==> src/rtl/taylor_pkg.sv <==
// Shared constants, state encoding and helpers for the Taylor cosine sweep block.
package taylor_pkg;

    localparam int unsigned W        = 18;
    localparam int unsigned FXP_FRAC = 16;
    localparam int unsigned CNT_W    = 16;

    typedef enum logic [2:0] {
        S_IDLE  = 3'd0,
        S_ISSUE = 3'd1,
        S_WAIT  = 3'd2,
        S_EMIT  = 3'd3,
        S_GAP   = 3'd4,
        S_DONE  = 3'd5
    } sweep_state_t;

    // Increment that sticks at all-ones instead of wrapping.
    function automatic logic [CNT_W-1:0] sat_inc(input logic [CNT_W-1:0] v);
        return (v == {CNT_W{1'b1}}) ? v : v + CNT_W'(1);
    endfunction

endpackage

==> src/rtl/taylor_sweep_timer.sv <==
// Loadable down-counter with a zero flag; the sweep controller reuses it for
// the inter-sample gap and for the core-response timeout.
module taylor_sweep_timer #(
    parameter int unsigned CW = 9
) (
    input  logic          clk,
    input  logic          rst_n,
    input  logic          i_load,
    input  logic [CW-1:0] i_load_val,
    input  logic          i_en,
    output logic          o_zero_c
);

    logic [CW-1:0] r_count;

    // Load wins over decrement; the count parks at zero.
    always_ff @(posedge clk or negedge rst_n) begin
        if (!rst_n) begin
            r_count <= '0;
        end else if (i_load) begin
            r_count <= i_load_val;
        end else if (i_en && (r_count != '0)) begin
            r_count <= r_count - CW'(1);
        end
    end

    assign o_zero_c = (r_count == '0);

endmodule

==> src/rtl/taylor_sweep_ctrl.sv <==
// Sweeps an angle from STEP to LIMIT through an external Taylor cosine core and
// streams (angle, cos) pairs out. Optional core timeout: SWEEP_TIMEOUT_EN.
module taylor_sweep_ctrl #(
    parameter int unsigned W          = taylor_pkg::W,
    parameter int unsigned STEP       = 64,
    parameter int unsigned LIMIT      = 102891,
    parameter int unsigned GAP_CYCLES = 5,
    parameter int unsigned TIMEOUT    = 256
) (
    input  logic          clock,
    input  logic          reset,
    input  logic          sweep_go,
    output logic          busy,
    output logic          done,
    output logic          err,
    output logic          core_start,
    output logic [W-1:0]  core_angle,
    input  logic          core_ready,
    input  logic [W-1:0]  core_cos,
    output logic          res_valid,
    input  logic          res_ready,
    output logic [W-1:0]  res_angle,
    output logic [W-1:0]  res_cos,
    output logic [15:0]   sample_cnt
);

    import taylor_pkg::*;

    localparam int unsigned TMR_MAX  = (TIMEOUT > GAP_CYCLES) ? TIMEOUT : GAP_CYCLES;
    localparam int unsigned TMR_W    = (TMR_MAX < 2) ? 1 : $clog2(TMR_MAX + 1);
    localparam int unsigned TO_LOAD  = (TIMEOUT > 0) ? TIMEOUT - 1 : 0;
    localparam int unsigned GAP_LOAD = (GAP_CYCLES > 0) ? GAP_CYCLES - 1 : 0;

    sweep_state_t       r_state;
    logic               r_busy;
    logic               r_done;
    logic               r_err;
    logic               r_core_start;
    logic [W-1:0]       r_core_angle;
    logic               r_res_valid;
    logic [W-1:0]       r_res_angle;
    logic [W-1:0]       r_res_cos;
    logic [CNT_W-1:0]   r_sample_cnt;

    logic [W:0]         w_next_angle;
    logic               w_last;
    logic               w_tmr_load;
    logic [TMR_W-1:0]   w_tmr_val;
    logic               w_tmr_en;
    logic               w_tmr_zero;

    // One extra bit keeps angle+STEP from wrapping before the limit compare.
    assign w_next_angle = {1'b0, r_core_angle} + (W+1)'(STEP);
    assign w_last       = (w_next_angle > (W+1)'(LIMIT));

    // Timer arms for the timeout on ISSUE and for the gap on the result handshake.
    always_comb begin
        w_tmr_load = 1'b0;
        w_tmr_val  = '0;
        w_tmr_en   = 1'b0;
        case (r_state)
            S_ISSUE: begin
                w_tmr_load = 1'b1;
                w_tmr_val  = TMR_W'(TO_LOAD);
            end
            S_EMIT: begin
                w_tmr_load = res_ready;
                w_tmr_val  = TMR_W'(GAP_LOAD);
            end
            S_WAIT, S_GAP: begin
                w_tmr_en = 1'b1;
            end
            default: begin
            end
        endcase
    end

    taylor_sweep_timer #(
        .CW (TMR_W)
    ) u_timer (
        .clk        (clock),
        .rst_n      (reset),
        .i_load     (w_tmr_load),
        .i_load_val (w_tmr_val),
        .i_en       (w_tmr_en),
        .o_zero_c   (w_tmr_zero)
    );

    always_ff @(posedge clock or negedge reset) begin
        if (!reset) begin
            r_state      <= S_IDLE;
            r_busy       <= 1'b0;
            r_done       <= 1'b0;
            r_err        <= 1'b0;
            r_core_start <= 1'b0;
            r_core_angle <= '0;
            r_res_valid  <= 1'b0;
            r_res_angle  <= '0;
            r_res_cos    <= '0;
            r_sample_cnt <= '0;
        end else begin
            r_core_start <= 1'b0;
            r_done       <= 1'b0;
            case (r_state)
                S_IDLE: begin
                    if (sweep_go) begin
                        r_state      <= S_ISSUE;
                        r_busy       <= 1'b1;
                        r_core_start <= 1'b1;
                        r_core_angle <= W'(STEP);
                        r_sample_cnt <= '0;
                        r_err        <= 1'b0;
                    end
                end
                S_ISSUE: begin
                    r_state <= S_WAIT;
                end
                S_WAIT: begin
                    if (core_ready) begin
                        r_res_cos   <= core_cos;
                        r_res_angle <= r_core_angle;
                        r_res_valid <= 1'b1;
                        r_state     <= S_EMIT;
                    end
`ifdef SWEEP_TIMEOUT_EN
                    else if (w_tmr_zero) begin
                        r_err   <= 1'b1;
                        r_busy  <= 1'b0;
                        r_state <= S_IDLE;
                    end
`endif
                end
                S_EMIT: begin
                    if (res_ready) begin
                        r_res_valid  <= 1'b0;
                        r_sample_cnt <= sat_inc(r_sample_cnt);
                        if (w_last) begin
                            r_done  <= 1'b1;
                            r_state <= S_DONE;
                        end else begin
                            r_core_angle <= w_next_angle[W-1:0];
                            r_state      <= S_GAP;
                        end
                    end
                end
                S_GAP: begin
                    if (w_tmr_zero) begin
                        r_core_start <= 1'b1;
                        r_state      <= S_ISSUE;
                    end
                end
                S_DONE: begin
                    r_busy  <= 1'b0;
                    r_state <= S_IDLE;
                end
                default: begin
                    r_busy  <= 1'b0;
                    r_state <= S_IDLE;
                end
            endcase
        end
    end

    assign busy       = r_busy;
    assign done       = r_done;
    assign err        = r_err;
    assign core_start = r_core_start;
    assign core_angle = r_core_angle;
    assign res_valid  = r_res_valid;
    assign res_angle  = r_res_angle;
    assign res_cos    = r_res_cos;
    assign sample_cnt = r_sample_cnt;

endmodule

==> config.mk <==
export PLATFORM = ihp-sg13g2
export DESIGN_NAME = taylor_sweep_ctrl
export DESIGN_NICKNAME = d
export VERILOG_FILES = /design/src/rtl/taylor_pkg.sv /design/src/rtl/taylor_sweep_timer.sv /design/src/rtl/taylor_sweep_ctrl.sv
export SDC_FILE = /design/constraint.sdc
export NUM_CORES = 1
export LEC_CHECK = 0
export BUFFER_PORTS_ARGS = -buffer_cell sg13g2_buf_2
export CORE_MARGIN = 35
export CORE_UTILIZATION = 45
export CTS_BUF_LIST = sg13g2_buf_4 sg13g2_buf_8 sg13g2_buf_16
export DETAILED_ROUTE_END_ITERATION = 8
export PLACE_DENSITY = 0.74
export SLEW_MARGIN = 40
export SYNTH_ARGS = -nofsm -noshare
export SYNTH_HDL_FRONTEND = slang
export SYNTH_SLANG_ARGS = --single-unit
==> constraint.sdc <==
create_clock -name clock -period 1.2 [get_ports clock]
set_input_delay 0.24 -clock clock [delete_from_list [all_inputs] [get_ports clock]]
set_output_delay 0.24 -clock clock [all_outputs]
set_load 0.02 [all_outputs]
# Word level (Yosys, flattened, before mapping)
# Index checks and enable logic that the tools add are counted.
# word_totals
reg_bits	86
inputBits	23
output_inout_bits	75
wordCells	71
# op_classes
add_sub_neg	3
n_lt_le_gt_ge	1
eq_ne	11
mux	30
bitwise_logic	1
n_reduce_logical	15
# ops
op	n
$mux W18	3
$mux W16	3
$pmux W18 S2	1
$pmux W16 S2	1
$add A18 B7 Y19 const B	1
$gt A19 B17 Y1 const B	1
$mux W9	2
$add A16 B1 Y16 const B	1
$eq A16 B16 Y1 const B	1
$pmux W8 S2	1
$pmux W3 S5	1
$mux W3	4
$reduce_and A4 Y1	3
$mux W1	10
$ne A2 B2 Y1 const B	5
$logic_not A9 Y1	1
$reduce_bool A9 Y1	1
$sub A9 B1 Y9 const B	1
$pmux W1 S2	4
$eq A3 B2 Y1 const B	2
$reduce_bool A2 Y1	3
$reduce_and A2 Y1	2
$reduce_or A4 Y1	1
$eq A3 B1 Y1 const B	1
other kinds (7)	7

# Depth between registers and ports, before layout
# Gate-level depths: netlist (run 1).
# logic_depth
word_depth	6
depth_mapped	7
ltp_nobuf	5

# Cells and area by module
# A second synthesis (run 1) with hierarchy kept.
# hier_totals
cells_unflattened	369
hier_area_um2	6651.3
# by_module_without_submodules
module	n_inst	cells_each	area_per_inst_um2	seq_area_each_um2
taylor_sweep_ctrl	1	308	5695.3	3184.3
taylor_sweep_timer	1	61	956.0	440.9

# Least setup slack after synthesis (run 1)
# Ideal clock, no wire load.
# synth_path
kind	reg-to-reg
startpoint	register r_core_angle[6] (netlist: core_angle[6])
endpoint	register r_core_angle[14] (netlist: core_angle[14])
setup_ns	0.127
arrival_time_ns	1.045
t_required_ns	1.073
setup_slack_ns	0.028
stages_incl_launch_ff	8
path_buffers	2
period_less_slack_ns	1.172
cell_sequence	dfrbpq_1 -> buf_2 -> and4_1 -> buf_1 -> and3_1 -> and2_1 -> nand3_1 -> a22oi_1
# synth_between
elab_chain_cells	4
elab_cells_between_ends	7
classes_between	add/sub: 1; order compare: 1; eq/ne: 1; mux: 3; reduce/logical: 1
# synth_lines
element	line_no	source
from (decl)	taylor_sweep_ctrl.sv:39	logic [W-1:0] r_core_angle;
from (signal assigned)	taylor_sweep_ctrl.sv:110	r_core_angle <= W'(STEP);
from (signal assigned)	taylor_sweep_ctrl.sv:141	r_core_angle <= w_next_angle[W-1:0];
$add A18 B7 Y19 (*)	taylor_sweep_ctrl.sv:53	assign w_next_angle = {1'b0, r_core_angle} + (W+1)'(STEP);
$gt A19 B17 Y1 or $mux W18 (tied branches)	taylor_sweep_ctrl.sv:54, taylor_sweep_ctrl.sv:137	
$ne A2 B2 Y1 (no source line) or $mux W18 (tied branches)	n/a	
$reduce_and A4 Y1 (no source line) or $pmux W18 S2 (tied branches)	n/a	
# Mark *: on every way between the ends. The rest lies on a longest branch, timed or not. The select of a mux whose other input is x is not followed.
# A chain may end at the register's enable or synchronous reset.

# Worst setup path after layout (run 1)
# layout_path
startpoint	register r_core_angle[15] (netlist: core_angle[15])
endpoint	output core_angle[15]
# layout_rtl
element	line_no	source
to (decl)	taylor_sweep_ctrl.sv:17	output logic [W-1:0] core_angle,
# No word-level cell between the ends.

==> results of run 1 <==
==> cells in the mapped netlist <==
cell,instances
sg13g2_buf_1,20
sg13g2_a22oi_1,14
sg13g2_nor4_1,3
sg13g2_or3_1,2
sg13g2_inv_1,19
sg13g2_nor4_2,2
sg13g2_buf_8,1
sg13g2_nand3_1,23
sg13g2_and4_1,3
sg13g2_nor3_2,2
sg13g2_a221oi_1,2
sg13g2_o21ai_1,27
sg13g2_nand2_1,26
sg13g2_tielo,1
sg13g2_a21oi_2,1
sg13g2_a21o_1,5
sg13g2_a21oi_1,32
sg13g2_or2_1,3
sg13g2_nor2_2,1
sg13g2_and2_1,8
sg13g2_mux2_1,33
sg13g2_xnor2_1,1
sg13g2_dfrbpq_1,74
sg13g2_nand2b_1,7
sg13g2_nor2_1,25
sg13g2_nand3b_1,3
sg13g2_nor3_1,10
sg13g2_nand4_1,4
sg13g2_buf_2,7
sg13g2_or4_1,2
sg13g2_and3_1,4
sg13g2_nor2b_1,9
==> flip-flops by register name (all words and copies together), names as in the netlist <==
name,flops
res_angle,12
res_valid,1
core_start,1
res_cos,18
core_angle,12
done,1
busy,1
u_timer.r_count,9
sample_cnt,16
r_state,3
==> worst min-delay path, cell delays in order <==
cell            delay, ns
sg13g2_buf_2         0.06
sg13g2_a21o_1        0.10
sg13g2_a22oi_1       0.04
==> kinds of logic (layout without fill, tap and decap cells) <==
logic type	count (synthesis)	after routing	share of synthesized area
and+or+nand+nor	137	137	0.190
AOI/OAI and AO/OA	81	81	0.120
buffers and inverters	47	224	0.0506
muxes	33	33	0.0902
xor gates and xnor gates	1	1	0.00219
DFF	74	74	0.546
other	1	13	0.00109
==> cell type report <==
cell class,instances,area share
multi-input cells,252,0.298
clock inverters,6,0.00359
clock buffers,17,0.0813
repair buffers,182,0.197
flip-flops and latches,74,0.398
tie cells,13,0.0104
inverters,19,0.0114
==> worst min path at each step <==
stage	from	end
after global placement	busy	busy
final	res_ready	r_state[0]
after detailed placement	u_timer.r_count[8]	u_timer.r_count[8]
after CTS	res_ready	r_state[0]
after floorplan	u_timer.r_count[8]	u_timer.r_count[8]
after global routing	res_ready	r_state[0]
==> power groups by stage <==
stage          logic [mW]  clock network (mW)  registers, mW
2_1_floorplan        1.49                   0           5.29
4_1_cts              3.29                2.92           4.90
5_1_grt              3.69                3.03           5.00
3_5_place_dp         3.23                   0           4.93
6_report             3.37                2.89           4.94
3_3_place_gp         3.16                   0           4.89
==> layer usage <==
layer | vias up | wire, um | part of all wire | track usage
Metal1 | 1731 | - | - | -
Metal2 | 1553 | 9350 | 0.56 | 0.156
Metal5 | - | 0 | 0 | 0
Metal4 | 0 | 282 | 0.017 | 0
Metal3 | 67 | 6970 | 0.42 | 0.0889
==> per-stage QoR <==
stage | hold WS (ns) | area [um2] | std cells | worst slack (ns)
2_1_floorplan | 0.260 | 6730 | 386 | 0.0284
3_3_place_gp | 0.286 | 7890 | 513 | 0.0554
3_5_place_dp | 0.289 | 7890 | 513 | 0.0206
4_1_cts | 0.00785 | 8990 | 556 | 0.000146
5_1_grt | 0.0196 | 9100 | 563 | -0.00443
6_report | 0.0261 | 9100 | 563 | 0.0502
==> what timing repair did <==
action	in CTS	in global routing
endpoints found under the setup margin	0	38
resized for setup	0	19
endpoints found under the hold margin	20	0
hold buffers	20	0
setup buffers	0	7
==> results by stage, run 1 <==
Critical path:
- The critical path class is flop to output pin.
- STA classifies the critical path endpoint as an output pin.
- The maximum single-stage delay on the critical path is 0.18 ns.
- At the worst endpoint, the required time is 0.96 ns.
- The cell family contributing the most delay on the critical path is buffers and inverters.
- The cell count of the worst reg-to-reg path is 4.
- Counting buffers and inverters, the worst setup path is 2 cells deep.
- The launching instance or port of the critical path is core_angle[15].
- The worst setup path is launched from a flop.
- For flop-to-flop paths, the worst setup slack is 0.05 ns.
- The worst setup path endpoint is core_angle[15].
- The critical path arrival is 0.91 ns.
- The signal on the critical path passes through buf_1 -> buf_2.
- The combined buffer and inverter count along the critical path is 2.
- The slowest stage of the critical path is the sg13g2_dfrbpq_1 cell.
- Of all nets on the critical path, the largest fanout is 6.
- The worst register-to-register path ends at res_cos[8].
- The startpoint identified for the worst register-to-register timing path is r_state[1].

Cells and area:
- At the end of the flow, the number of nets in the layout was 582.
- The library cell used most frequently in the layout, excluding fill and tap cells, is sg13g2_buf_2.
- The area occupied by multi-input gates is 2710 um2.
- The growth of design area from synthesis to finish is 37.0%.
- The top cell types in the final layout, fill and taps aside, are sg13g2_buf_2 (104), sg13g2_dfrbpq_1 (74), sg13g2_buf_1 (50), sg13g2_mux2_1 (33), sg13g2_a21oi_1 (32).
- The register area is 3630 um2.
- The number of filler cells placed in the layout is 666.
- The share of cells above drive strength 1 is 0.252.
- The share of the core filled with cells is 0.640.
- The number of antenna diodes is 0.

Routing:
- The final layout contains routed wiring with a total length of 16600 um.
- After the first detailed-routing iteration, the DRC count stood at 150.
- The routed layout has 3351 vias.
- Dividing the detail-routed via count by the number of cells gives 5.95.
- The detailed-routing iteration count for the pre-antenna-repair pass is 4.
- The number of nets with antenna violations after routing is 0.
- The DRC violation count after routing is 0.
- The average wire per standard cell is 29.5 um.

Power and ir drop:
- The power density of the placed cells is 1230 nW/um2.
- Of the total power, the clock network draws 0.258.
- Summed over all nets, the switching power comes to 3.12 mW.
- The total design power is 11.2 mW.
- The switching power share of the total is 0.279.
- The leakage power total is 400 nW.
- The internal power summed over all cells is 8.08 mW.
- The combinational share of power is 0.301.
- The share of total power dissipated in sequential elements is 0.441.
- VDD sags by at most 15.7 mV.

Synthesis:
- The share of synthesized area in the top cell type comes to 0.546.
- Sorting the synthesized cells by area gives the leading types as sg13g2_dfrbpq_1 (55%), sg13g2_mux2_1 (9.0%), sg13g2_a21oi_1 (4.4%), sg13g2_o21ai_1 (3.7%), sg13g2_nand3_1 (3.1%).
- Summing every instance area after synthesis gives 6640 um2.
- For this run, the number of Yosys warnings is 1.
- The number of register bits inferred by synthesis is 74.
- The proportion of synthesized chip area in sequential cells is 0.546.
- The netlist uses 32 different library cells.
- The average cell area after synthesis is 17.8 um2.
- Summed over all instances, the cell type with the most area after synthesis is sg13g2_dfrbpq_1.
- The gate count of the mapped netlist is 374.

Timing:
- The number of max-slew violations in the final report is 0.
- The final critical delay including setup and external delays is 1.15 ns.
- The number of failing hold endpoints at the final stage is 0.
- The number of max-fanout violations in the final report is 1.
- For the final database, setup skew stands at 0.0105 ns.
- In the final timing run, aggregate negative setup slack is 0 ns.
- The fmax is 0.870 GHz.
- The actual slew at the worst max-slew pin is 0.332 ns.
- The relative max-transition margin is 0.867.
- The final count of negative-setup-slack endpoints is 0.
- Dividing the final minimum period by the clock period gives 0.958.

GRT:
- The total congestion overflow is 0.
- The first global-routing pass estimated 24500 um of wire.
- The number of global-route vias before repair came to 3366.
- The number of antenna violations at the first check in global routing is 0.
- The combined global-route utilization of all metal layers is 0.0594.
- The largest net degree at the start of global routing is 17.

Die:
- Pin placement for this block handled 98 I/O pins.
- During tapcell insertion the tool placed 0 well taps.
- The floorplan row count is 31.
- For this configuration, the core starts out at a cell density of 0.467.
- The width of the chip is 191 um.
- The floorplan step defined a die boundary enclosing 36700 um2.
- The core box area is 14200 um2.
- The die is 191 um tall.

Place:
- Detailed placement finished with a half-perimeter wire length of 12400 um.
- The weighted congestion at the end of routability-driven global placement is 0.541.
- The number of port buffers is 84.

Run status:
- The run finished, with violations left.
- The checks that failed: fanout limit.

Clock tree:
- The number of buffers inserted during clock tree synthesis is 17.
- The clock transition at the registers of the reported paths is 0.03 ns.
- The root buffer cell chosen for the clock tree is sg13g2_buf_4.
- The number of sinks handled by clock tree synthesis is 74.
- The clock tree from TritonCTS is done.
- The worst-case clock buffer depth is 2.
- The later pin in the worst-skew pair is clocked with a latency of 0.46 ns.
- The maximum level of the CTS H-tree is 4.

Run:
- Across the run, the number of max-cap violations was 0.

Min path:
- The min-delay analysis places its worst path in the category input port to flop.
- The instance count along the most critical hold path is 3.
No activity file was read; power rests on OpenSTA's default activity.
==> run 2, diff against run 1 <==
CORE_UTILIZATION = 50   (was 45)
CTS_CLUSTER_DIAMETER = 200   (was default)
PLACE_DENSITY = 0.81   (was 0.74)
SETUP_SLACK_MARGIN = 0.4   (was default)
==> results by stage, run 2 <==
Clock tree:
- The number of sinks handled by clock tree synthesis is 74 (unchanged).
- The number of buffers inserted during clock tree synthesis came to 17 (unchanged).
- The worst-case clock buffer depth came to 2 (unchanged).
- The maximum level of the CTS H-tree is 4 (unchanged).
- The root buffer selected by CTS is sg13g2_buf_4.

GRT:
- The number of antenna violations at the first check in global routing is 0.
- Entering global routing, the biggest net connects 17 pins.

Synthesis:
- The average cell area after synthesis is 17.8 um2 (unchanged).
- The most instantiated library cell after synthesis is sg13g2_dfrbpq_1.
- Yosys attributes the largest share of cell area to sg13g2_dfrbpq_1 (55%), sg13g2_mux2_1 (9.0%), sg13g2_a21oi_1 (4.4%), sg13g2_o21ai_1 (3.7%), sg13g2_nand3_1 (3.1%).
- The total number of yosys warnings is 1 (unchanged).
- By count the netlist is led by sg13g2_dfrbpq_1 (74), sg13g2_mux2_1 (33), sg13g2_a21oi_1 (32).
- The leading area contributor after synthesis is sg13g2_dfrbpq_1.
- The proportion of synthesized chip area in sequential cells is 0.546 (unchanged).
- The gate count of the mapped netlist was 374 (unchanged).
- The area share of the largest cell type after synthesis came to 0.546 (unchanged).
- The most common flop cell mapped by yosys is sg13g2_dfrbpq_1.
- The summed instance area of the synthesized netlist is 6640 um2 (unchanged).
- The number of register bits inferred by synthesis came to 74 (unchanged).
- The post-synthesis cell type count is 32 (unchanged).

Run status:
- The flow did not finish.
- It got as far as 5_1_grt and failed there.
- The tool reported: "[ERROR DPL-0033] detailed placement checks failed during check placement".

Timing:
- After the last repair the worst path ends at a register input.
- When the global-route repair_timing finished, the worst setup path ended at core_angle[11]$_DFFE_PN0P_/D.

Place:
- The weighted congestion at the end of routability-driven global placement was 0.554 (+2.5%).
- The post-placement worst setup slack is 0.0526 ns (+0.0319 ns).
- The number of cells in the design after placement is 498 (-2.9%).
- The final HPWL from detailed placement is 12600 um (+2.1%).
- The number of port buffers came to 84 (unchanged).

Die:
- The die height was 185 um (-3.3%).
- The floorplan row count is 29 (-6.5%).
- The number of top-level design ports is 98 (unchanged).
- The starting utilization of the core area is 0.526 (+0.0592).
- The width of the chip came to 185 um (-3.3%).
==> run 2: cell counts after synthesis <==
No cell type changed its count.
==> run 2: kinds of logic after synthesis <==
kind of cell	count (synthesis)	synth area share
AO/OA/AOI/OAI	81	0.120
XOR/XNOR	1	0.00219
buffers and inverters	47	0.0506
flip-flops	74	0.546
multiplexers	33	0.0902
other	1	0.00109
AND/OR/NAND/NOR	137	0.190
==> run 2: stage by stage <==
| stage | util | cell area (um2) |
|---|---|---|
| after detailed placement | 0.625 | 7890 |
| after CTS | 0.899 | 11400 |
| after global placement | 0.625 | 7890 |
| after floorplan | - | 7030 |
==> run 2: repair_timing <==
item	in CTS
pin swaps	51
hold buffers	19
resized for setup	210
endpoints found under the setup margin	136
setup buffers	104
endpoints found under the hold margin	20
==> run 3, diff against run 2 <==
CORE_UTILIZATION = 35   (was 50)
CTS_BUF_LIST = default   (was sg13g2_buf_4 sg13g2_buf_8 sg13g2_buf_16)
CTS_CLUSTER_DIAMETER = default   (was 200)
PLACE_DENSITY = default   (was 0.81)
PLACE_DENSITY_LB_ADDON = 0.15   (was default)
SETUP_SLACK_MARGIN = default   (was 0.4)
==> results by stage, run 3 (synthesis gave the netlist of run 1 again) <==
Critical path:
- For the worst setup path, the data required time is 1.41 ns.
- The startpoint type of the worst setup path is a flop.
- The kind of end point of the critical path is a flop.
- The most numerous cell type found on the critical path is sg13g2_buf_1.
- The worst setup path is of the flop to flop kind.
- The critical path goes through nor2b_2 -> buf_1 -> and3_1 -> buf_8 -> buf_1 -> mux2_1.
- The cell count of the worst reg-to-reg path is 6.
- Data on the critical path arrives at its endpoint at 1.34 ns.
- The launching instance or port of the critical path is r_state[1].
- The maximum single-stage delay on the critical path is 0.21 ns.
- The largest individual stage delay along the critical path comes from the cell sg13g2_dfrbpq_2.
- The worst register-to-register path ends at res_cos[17].
- The register-to-register setup slack is 0.08 ns.
- Following the worst setup path forward leads to its endpoint at res_cos[17].
- The critical register-to-register path startpoint is r_state[1].
- In this run the worst path has a maximum fanout of 8.

Clock tree:
- Clock-pin slew was measured on the worst setup and hold paths at 0.03 ns.
- The maximum level of the CTS H-tree is 4 (unchanged).
- The worst-skew pair later-pin latency is 0.33 ns.
- The number of sinks handled by clock tree synthesis is 74 (unchanged).
- The worst-case clock buffer depth is 2 (unchanged).
- The root buffer selected by CTS is sg13g2_buf_4.
- TritonCTS built the clock tree.
- The number of buffers inserted during clock tree synthesis was 17 (unchanged).
- The cts-stage hold buffer count is 0 (-19).

Timing:
- The fmax is 0.891 GHz.
- After layout, the minimum clock period comes to 1.12 ns.
- The worst clock skew is 0.00333 ns.
- The number of max-fanout violations in the final report is 1.
- On the final layout, the worst hold slack is 0.0972 ns.
- The number of max-slew violations in the final report is 0.
- The actual slew at the worst max-slew pin is 0.230 ns.
- Setup violations remaining at the end of the flow were counted as 0.
- The final critical-path share of the clock period is 0.935.
- The worst pin sits at a relative slew slack of 0.908.
- The number of failing hold endpoints at the final stage is 0.

GRT:
- The number of antenna violations at the first check in global routing is 0.
- The wire length of the first global-routing pass is 22900 um.
- The total congestion overflow is 0.
- Entering global routing, the biggest net connects 17 pins.
- The number of global-route vias before repair is 3335.
- Across every metal layer, demand over resource in global routing totals 0.0479.

Cells and area:
- In the final layout, the share of cells above drive strength 1 is 0.249.
- The number of antenna diodes is 0.
- After the flow finishes, the layout carries non-filler instances totaling 550.
- The library cells used most frequently in the layout, excluding fill and tap cells, are sg13g2_buf_2 (97), sg13g2_dfrbpq_1 (72), sg13g2_buf_1 (63), sg13g2_mux2_1 (33), sg13g2_a21oi_1 (32).
- The library cell used most frequently in the layout, excluding fill and tap cells, is sg13g2_buf_2.
- In the final design database the tool counted 569 nets.
- The register with the most flip-flops in the layout has 18 of them.
- The number of filler cells placed in the layout is 1108.
- The area growth from synthesis to layout is 27.5%.

Die:
- The core box area is 18200 um2.
- The floorplan row count came to 35 (+21%).
- The width of the chip is 208 um (+12%).
- The die height is 208 um (+12%).
- The floorplan step defined a die boundary enclosing 43200 um2.
- The number of top-level design ports came to 98 (unchanged).
- The tap cell instance count is 0.
- The starting utilization of the core area is 0.366 (-0.160).

Routing:
- Detailed routing inserted a total of 3214 vias.
- After detailed routing, the average wire length per cell comes to 28.5 um.
- The detail route stage leaves a number of antenna-violating nets equal to 0.
- The total wire length is 15700 um.
- In the routed layout, each cell is associated on average with a via count of 5.84.
- The DRC violation count after routing is 0.
- The detailed-routing iteration count for the pre-antenna-repair pass is 4.
- After the first detailed-routing iteration, the DRC count stood at 97.

Place:
- The weighted congestion at the end of routability-driven global placement is 0.532 (-4.0%).
- The number of port buffers is 84 (unchanged).
- The final HPWL from detailed placement is 12700 um (+0.55%).
- The number of cells in the design after placement came to 515 (+3.4%).

Power and ir drop:
- The clock share of power is 0.171.
- The leakage power total is 649 nW.
- The worst IR drop on VDD is 9.27 mV.
- The switching power is 2.82 mW.
- The internal power summed over all cells is 7.01 mW.
- The portion of total power attributed to sequential cells is 0.502.
- The switching power share of the total is 0.287.
- In this run the power density over the cells is 1160 nW/um2.
- Of the total power, combinational logic draws 0.327.

Run:
- The number of max-capacitance violations reported is 0.

Run status:
- The run finished, with violations left.
- The checks that failed: fanout limit.

Min path:
- The worst hold-check path type is input port to flop.
[run 3: timing repair]
action                                  4_1_cts  5_1_grt
gates resized for setup                       0       12
endpoints found under the setup margin        1       46
pin swaps                                     0        4
endpoints found under the hold margin         0        0
setup buffers                                 1       11
[run 3: power by group through the flow]
stage	Combinational (mW)	Clock, mW	Sequential, mW
after floorplan	1.49	0	5.29
after global placement	3.15	0	4.96
after detailed placement	3.20	0	4.97
after CTS	3.22	1.74	4.94
after global routing	3.56	1.83	5.01
final	3.21	1.68	4.94
[run 3: worst min path at each step]
stage,from,to,slack [ns],cells past startpoint
2_1_floorplan,u_timer.r_count[8],u_timer.r_count[8],0.26,2
3_3_place_gp,busy,busy,0.29,2
3_5_place_dp,u_timer.r_count[8],u_timer.r_count[8],0.28,2
4_1_cts,core_cos[11],res_cos[11],0.08,2
5_1_grt,core_cos[11],res_cos[11],0.07,2
6_report,core_cos[11],res_cos[11],0.1,2
[run 3: through the flow]
step | utilization | setup WS (ns) | instance area, um2 | setup TNS, ns | total power [mW]
after floorplan | - | 0.0284 | 6730 | 0 | 6.78
after global placement | 0.435 | 0.0308 | 7910 | 0 | 8.10
after detailed placement | 0.435 | 0.000987 | 7910 | 0 | 8.17
after CTS | 0.459 | -0.00314 | 8340 | -0.00314 | 9.90
after global routing | 0.466 | -0.000449 | 8470 | -0.000449 | 10.4
final | 0.466 | 0.0774 | 8470 | 0 | 9.83
[run 3: layer usage]
layer / track usage / up-vias / routed length (um)
Metal5: 0 / - / 0
Metal4: 0 / 0 / 134
Metal3: 0.0849 / 46 / 7550
Metal2: 0.109 / 1463 / 7990
Metal1: - / 1705 / -
[run 3: worst max-delay path, delay by kind of cell (launching register included)]
family | cells | cell delay, ns
simple gates | 2 | 0.31
flops | 1 | 0.21
buf+inv | 3 | 0.32
mux | 1 | 0.17
[run 3: area by class of cell]
type | count | area [um2] | area share
Sequential cell | 74 | 3630 | 0.429
Multi-Input combinational cell | 252 | 2690 | 0.318
Tie cell | 13 | 94.3 | 0.0111
Inverter | 19 | 103 | 0.0122
Clock inverter | 6 | 32.7 | 0.00386
Clock buffer | 17 | 392 | 0.0463
Timing Repair Buffer | 169 | 1520 | 0.180
==> run 4, diff against run 3 <==
PLACE_DENSITY_LB_ADDON = default   (was 0.15)
==> results by stage, run 4 (synthesis gave the netlist of run 1 again) <==
Run status:
- The run finished, with violations left.
- The final reports fail on fanout limit.

Critical path:
- The total number of cells along the worst setup path is 5 (-1).
- The cell count of the worst reg-to-reg path came to 5 (-1).
- The launching instance or port of the critical path is u_timer.r_count[3].
- The startpoint type of the worst setup path is a flop.
- The cell with the largest stage delay on the worst path is sg13g2_nor4_2.
- The maximum single-stage delay on the critical path is 0.22 ns (about the same).
- The largest fanout of any net on the critical path is 7 (-1).
- The critical path class is flop to flop.
- Walking the worst path, the cells encountered are nor4_2 -> nand3_1 -> a21oi_2 -> nand2b_1 -> a21o_1.
- The critical register-to-register path startpoint is u_timer.r_count[3].
- The critical path arrival is 1.36 ns (+0.02 ns).
- The combined buffer and inverter count along the critical path is 0 (-3).
- The cell family contributing the most delay on the critical path is simple AND/OR/NAND/NOR gates.
- STA classifies the critical path endpoint as a flop.
- The required time at the endpoint of the critical path is 1.42 ns (about the same).

Power and ir drop:
- The power density of the placed cells is 1170 nW/um2 (+0.93%).
- The worst IR drop on VDD is 16.8 mV (+81%).
- The combinational share of power is 0.323 (-0.004).
- The switching power is 2.86 mW (+1.3%).
- The total design power came to 9.82 mW (-0.15%).
- The clock share of power is 0.176 (+0.005).
- The switching power share of the total is 0.291 (+0.00428).
- The internal power summed over all cells came to 6.96 mW (-0.75%).
- The portion of total power attributed to sequential cells is 0.501 (about the same).
- The leakage power total is 655 nW (+0.85%).

GRT:
- The Metal3 capacity usage during global routing is 0.0884 (+0.00355).
- The number of antenna violations at the first check in global routing came to 0 (unchanged).
- The total congestion overflow is 0 (unchanged).
- The largest net degree at the start of global routing was 17 (unchanged).
- The busiest layer in global routing is Metal2.
- The wire length of the first global-routing pass was 23500 um (+2.5%).
- The combined global-route utilization of all metal layers is 0.0489 (+0.00104).
- The global-route Metal2 utilization is 0.109 (+0.000204).
- The global-route Metal4 utilization was 0 (unchanged).
- The number of global-route vias before repair is 3315 (-0.60%).

Clock tree:
- The number of sinks handled by clock tree synthesis is 74 (unchanged).
- The clock transition at the registers of the reported paths is 0.03 ns (about the same).
- The number of buffers inserted during clock tree synthesis is 17 (unchanged).
- The maximum level of the CTS H-tree came to 4 (unchanged).
- The worst-case clock buffer depth came to 2 (unchanged).
- The clock tree from TritonCTS is done.
- The root buffer selected by CTS is sg13g2_buf_4.
- The worst-skew pair later-pin latency is 0.33 ns (about the same).

Place:
- The weighted congestion at the end of routability-driven global placement is 0.542 (+1.9%).
- The final HPWL from detailed placement is 12700 um (+0.21%).
- The number of port buffers is 84 (unchanged).
- The standard cell area after detailed placement is 7850 um2 (-0.73%).

Routing:
- The detailed-routed wire length on Metal4 is 237 um (+77%).
- The via total after detailed routing is 3169 (-1.4%).
- The total wire length is 15800 um (+1.0%).
- The DRC violation count after routing is 0 (unchanged).
- The average wire per standard cell was 29.3 um (+2.9%).
- The Metal2 wire length was 7730 um (-3.3%).
- The violation count after the first detailed-route iteration is 137 (+41%).
- The detailed-routing iteration count for the pre-antenna-repair pass came to 4 (unchanged).
- The Metal3 wire length is 7870 um (+4.2%).
- The number of nets with antenna violations after routing is 0 (unchanged).
- The routed via count divided by cell count came to 5.87 (+0.43%).

Cells and area:
- The number of flip-flops under the largest register name is 18 (unchanged).
- The top cell types in the final layout, fill and taps aside, are sg13g2_buf_2 (97), sg13g2_dfrbpq_1 (69), sg13g2_buf_1 (55), sg13g2_mux2_1 (33), sg13g2_a21oi_1 (32).
- The area growth from synthesis to layout is 26.1%.
- The number of nets in the final layout was 559 (-1.8%).
- Leaving out fill and tap cells, the most frequent cell in the layout is sg13g2_buf_2.
- The final non-filler cell area is 8380 um2 (-1.1%).
- The number of filler cells placed in the layout came to 1102 (-0.54%).
- The number of antenna diodes is 0 (unchanged).
- The share of cells above drive strength 1 is 0.257 (+0.00832).

Min path:
- In this run the most critical hold path is launched from core_cos[16].
- The worst hold-check path type is input port to flop.
- The instance count along the most critical hold path is 2 (unchanged).

Die:
- The die height is 208 um (unchanged).
- The width of the chip is 208 um (unchanged).
- The tap cell instance count is 0 (unchanged).
- The core box area came to 18200 um2 (unchanged).
- The starting utilization of the core area is 0.366 (unchanged).
- The area of the die is 43200 um2 (unchanged).
- The floorplan row count is 35 (unchanged).
- The number of top-level design ports is 98 (unchanged).

Timing:
- The number of max-slew violations in the final report came to 0 (unchanged).
- The number of max-fanout violations in the final report came to 1 (unchanged).
- The fmax was 0.873 GHz (-2.0%).
- The final critical-path share of the clock period is 0.954 (+0.0188).
- Setup repair after global routing could not meet its margin everywhere.
- The final count of negative-setup-slack endpoints came to 0 (unchanged).
- The worst clock skew is 0.00703 ns (+0.00370 ns).
- The number of failing hold endpoints at the final stage is 0 (unchanged).
- The actual slew at the worst max-slew pin is 0.208 ns (-0.0219 ns).
- The final critical delay including setup and external delays is 1.15 ns (+0.0225 ns).
- The relative max-transition margin is 0.917 (+0.00874).

Run:
- The number of max-capacitance violations reported is 0 (unchanged).
==> run 4: worst paths after layout <==
kind	slack, ns	endpoint
worst max-delay path	0.05	u_timer.r_count[6]
worst min-delay path	0.1	res_cos[16]
worst max register to register	0.05	u_timer.r_count[6]
worst min register to register	0.30	u_timer.r_count[8]
max in group asynchronous	0.66	res_cos[0]
min in group asynchronous	0.17	core_angle[11]
==> run 4: area by class of cell <==
| cell class | instances | area (um2) | share of cell area |
|---|---|---|---|
| clock buffer | 17 | 392 | 0.0468 |
| clock inverter | 6 | 32.7 | 0.00390 |
| inverter | 19 | 103 | 0.0123 |
| multi-input combinational | 252 | 2710 | 0.324 |
| sequential | 74 | 3630 | 0.434 |
| tie | 13 | 94.3 | 0.0113 |
| timing repair buffer | 159 | 1410 | 0.168 |
==> run 4: power by group through the flow <==
stage	combinational, mW	clock, mW	sequential (mW)
6_report	3.17	1.72	4.92
5_1_grt	3.52	1.89	4.99
4_1_cts	3.18	1.77	4.90
3_5_place_dp	3.15	0	4.94
3_3_place_gp	3.10	0	4.91
2_1_floorplan	1.49	0	5.29
==> run 4: metal layers <==
metal	vias to the layer above	share of wire
Metal2	1427	0.49
Metal5	-	0
Metal3	56	0.50
Metal1	1686	-
Metal4	0	0.015
==> run 4: metrics by stage <==
stage / utilization / setup TNS [ns] / std cells / hold slack [ns] / setup slack [ns]
2_1_floorplan: - / 0 / 386 / 0.260 / 0.0284
3_3_place_gp: 0.432 / 0 / 512 / 0.281 / 0.0470
3_5_place_dp: 0.432 / -0.000431 / 512 / 0.281 / -0.000431
4_1_cts: 0.456 / 0 / 535 / 0.0709 / 0.0234
5_1_grt: 0.461 / -0.190 / 540 / 0.0659 / -0.0588
6_report: 0.461 / 0 / 540 / 0.0968 / 0.0549
==> run 4: repair_timing <==
item,CTS,global route
setup buffers,0,5
hold buffers,0,0
endpoints found under the hold margin,0,0
resized for setup,0,18
endpoints found under the setup margin,0,30
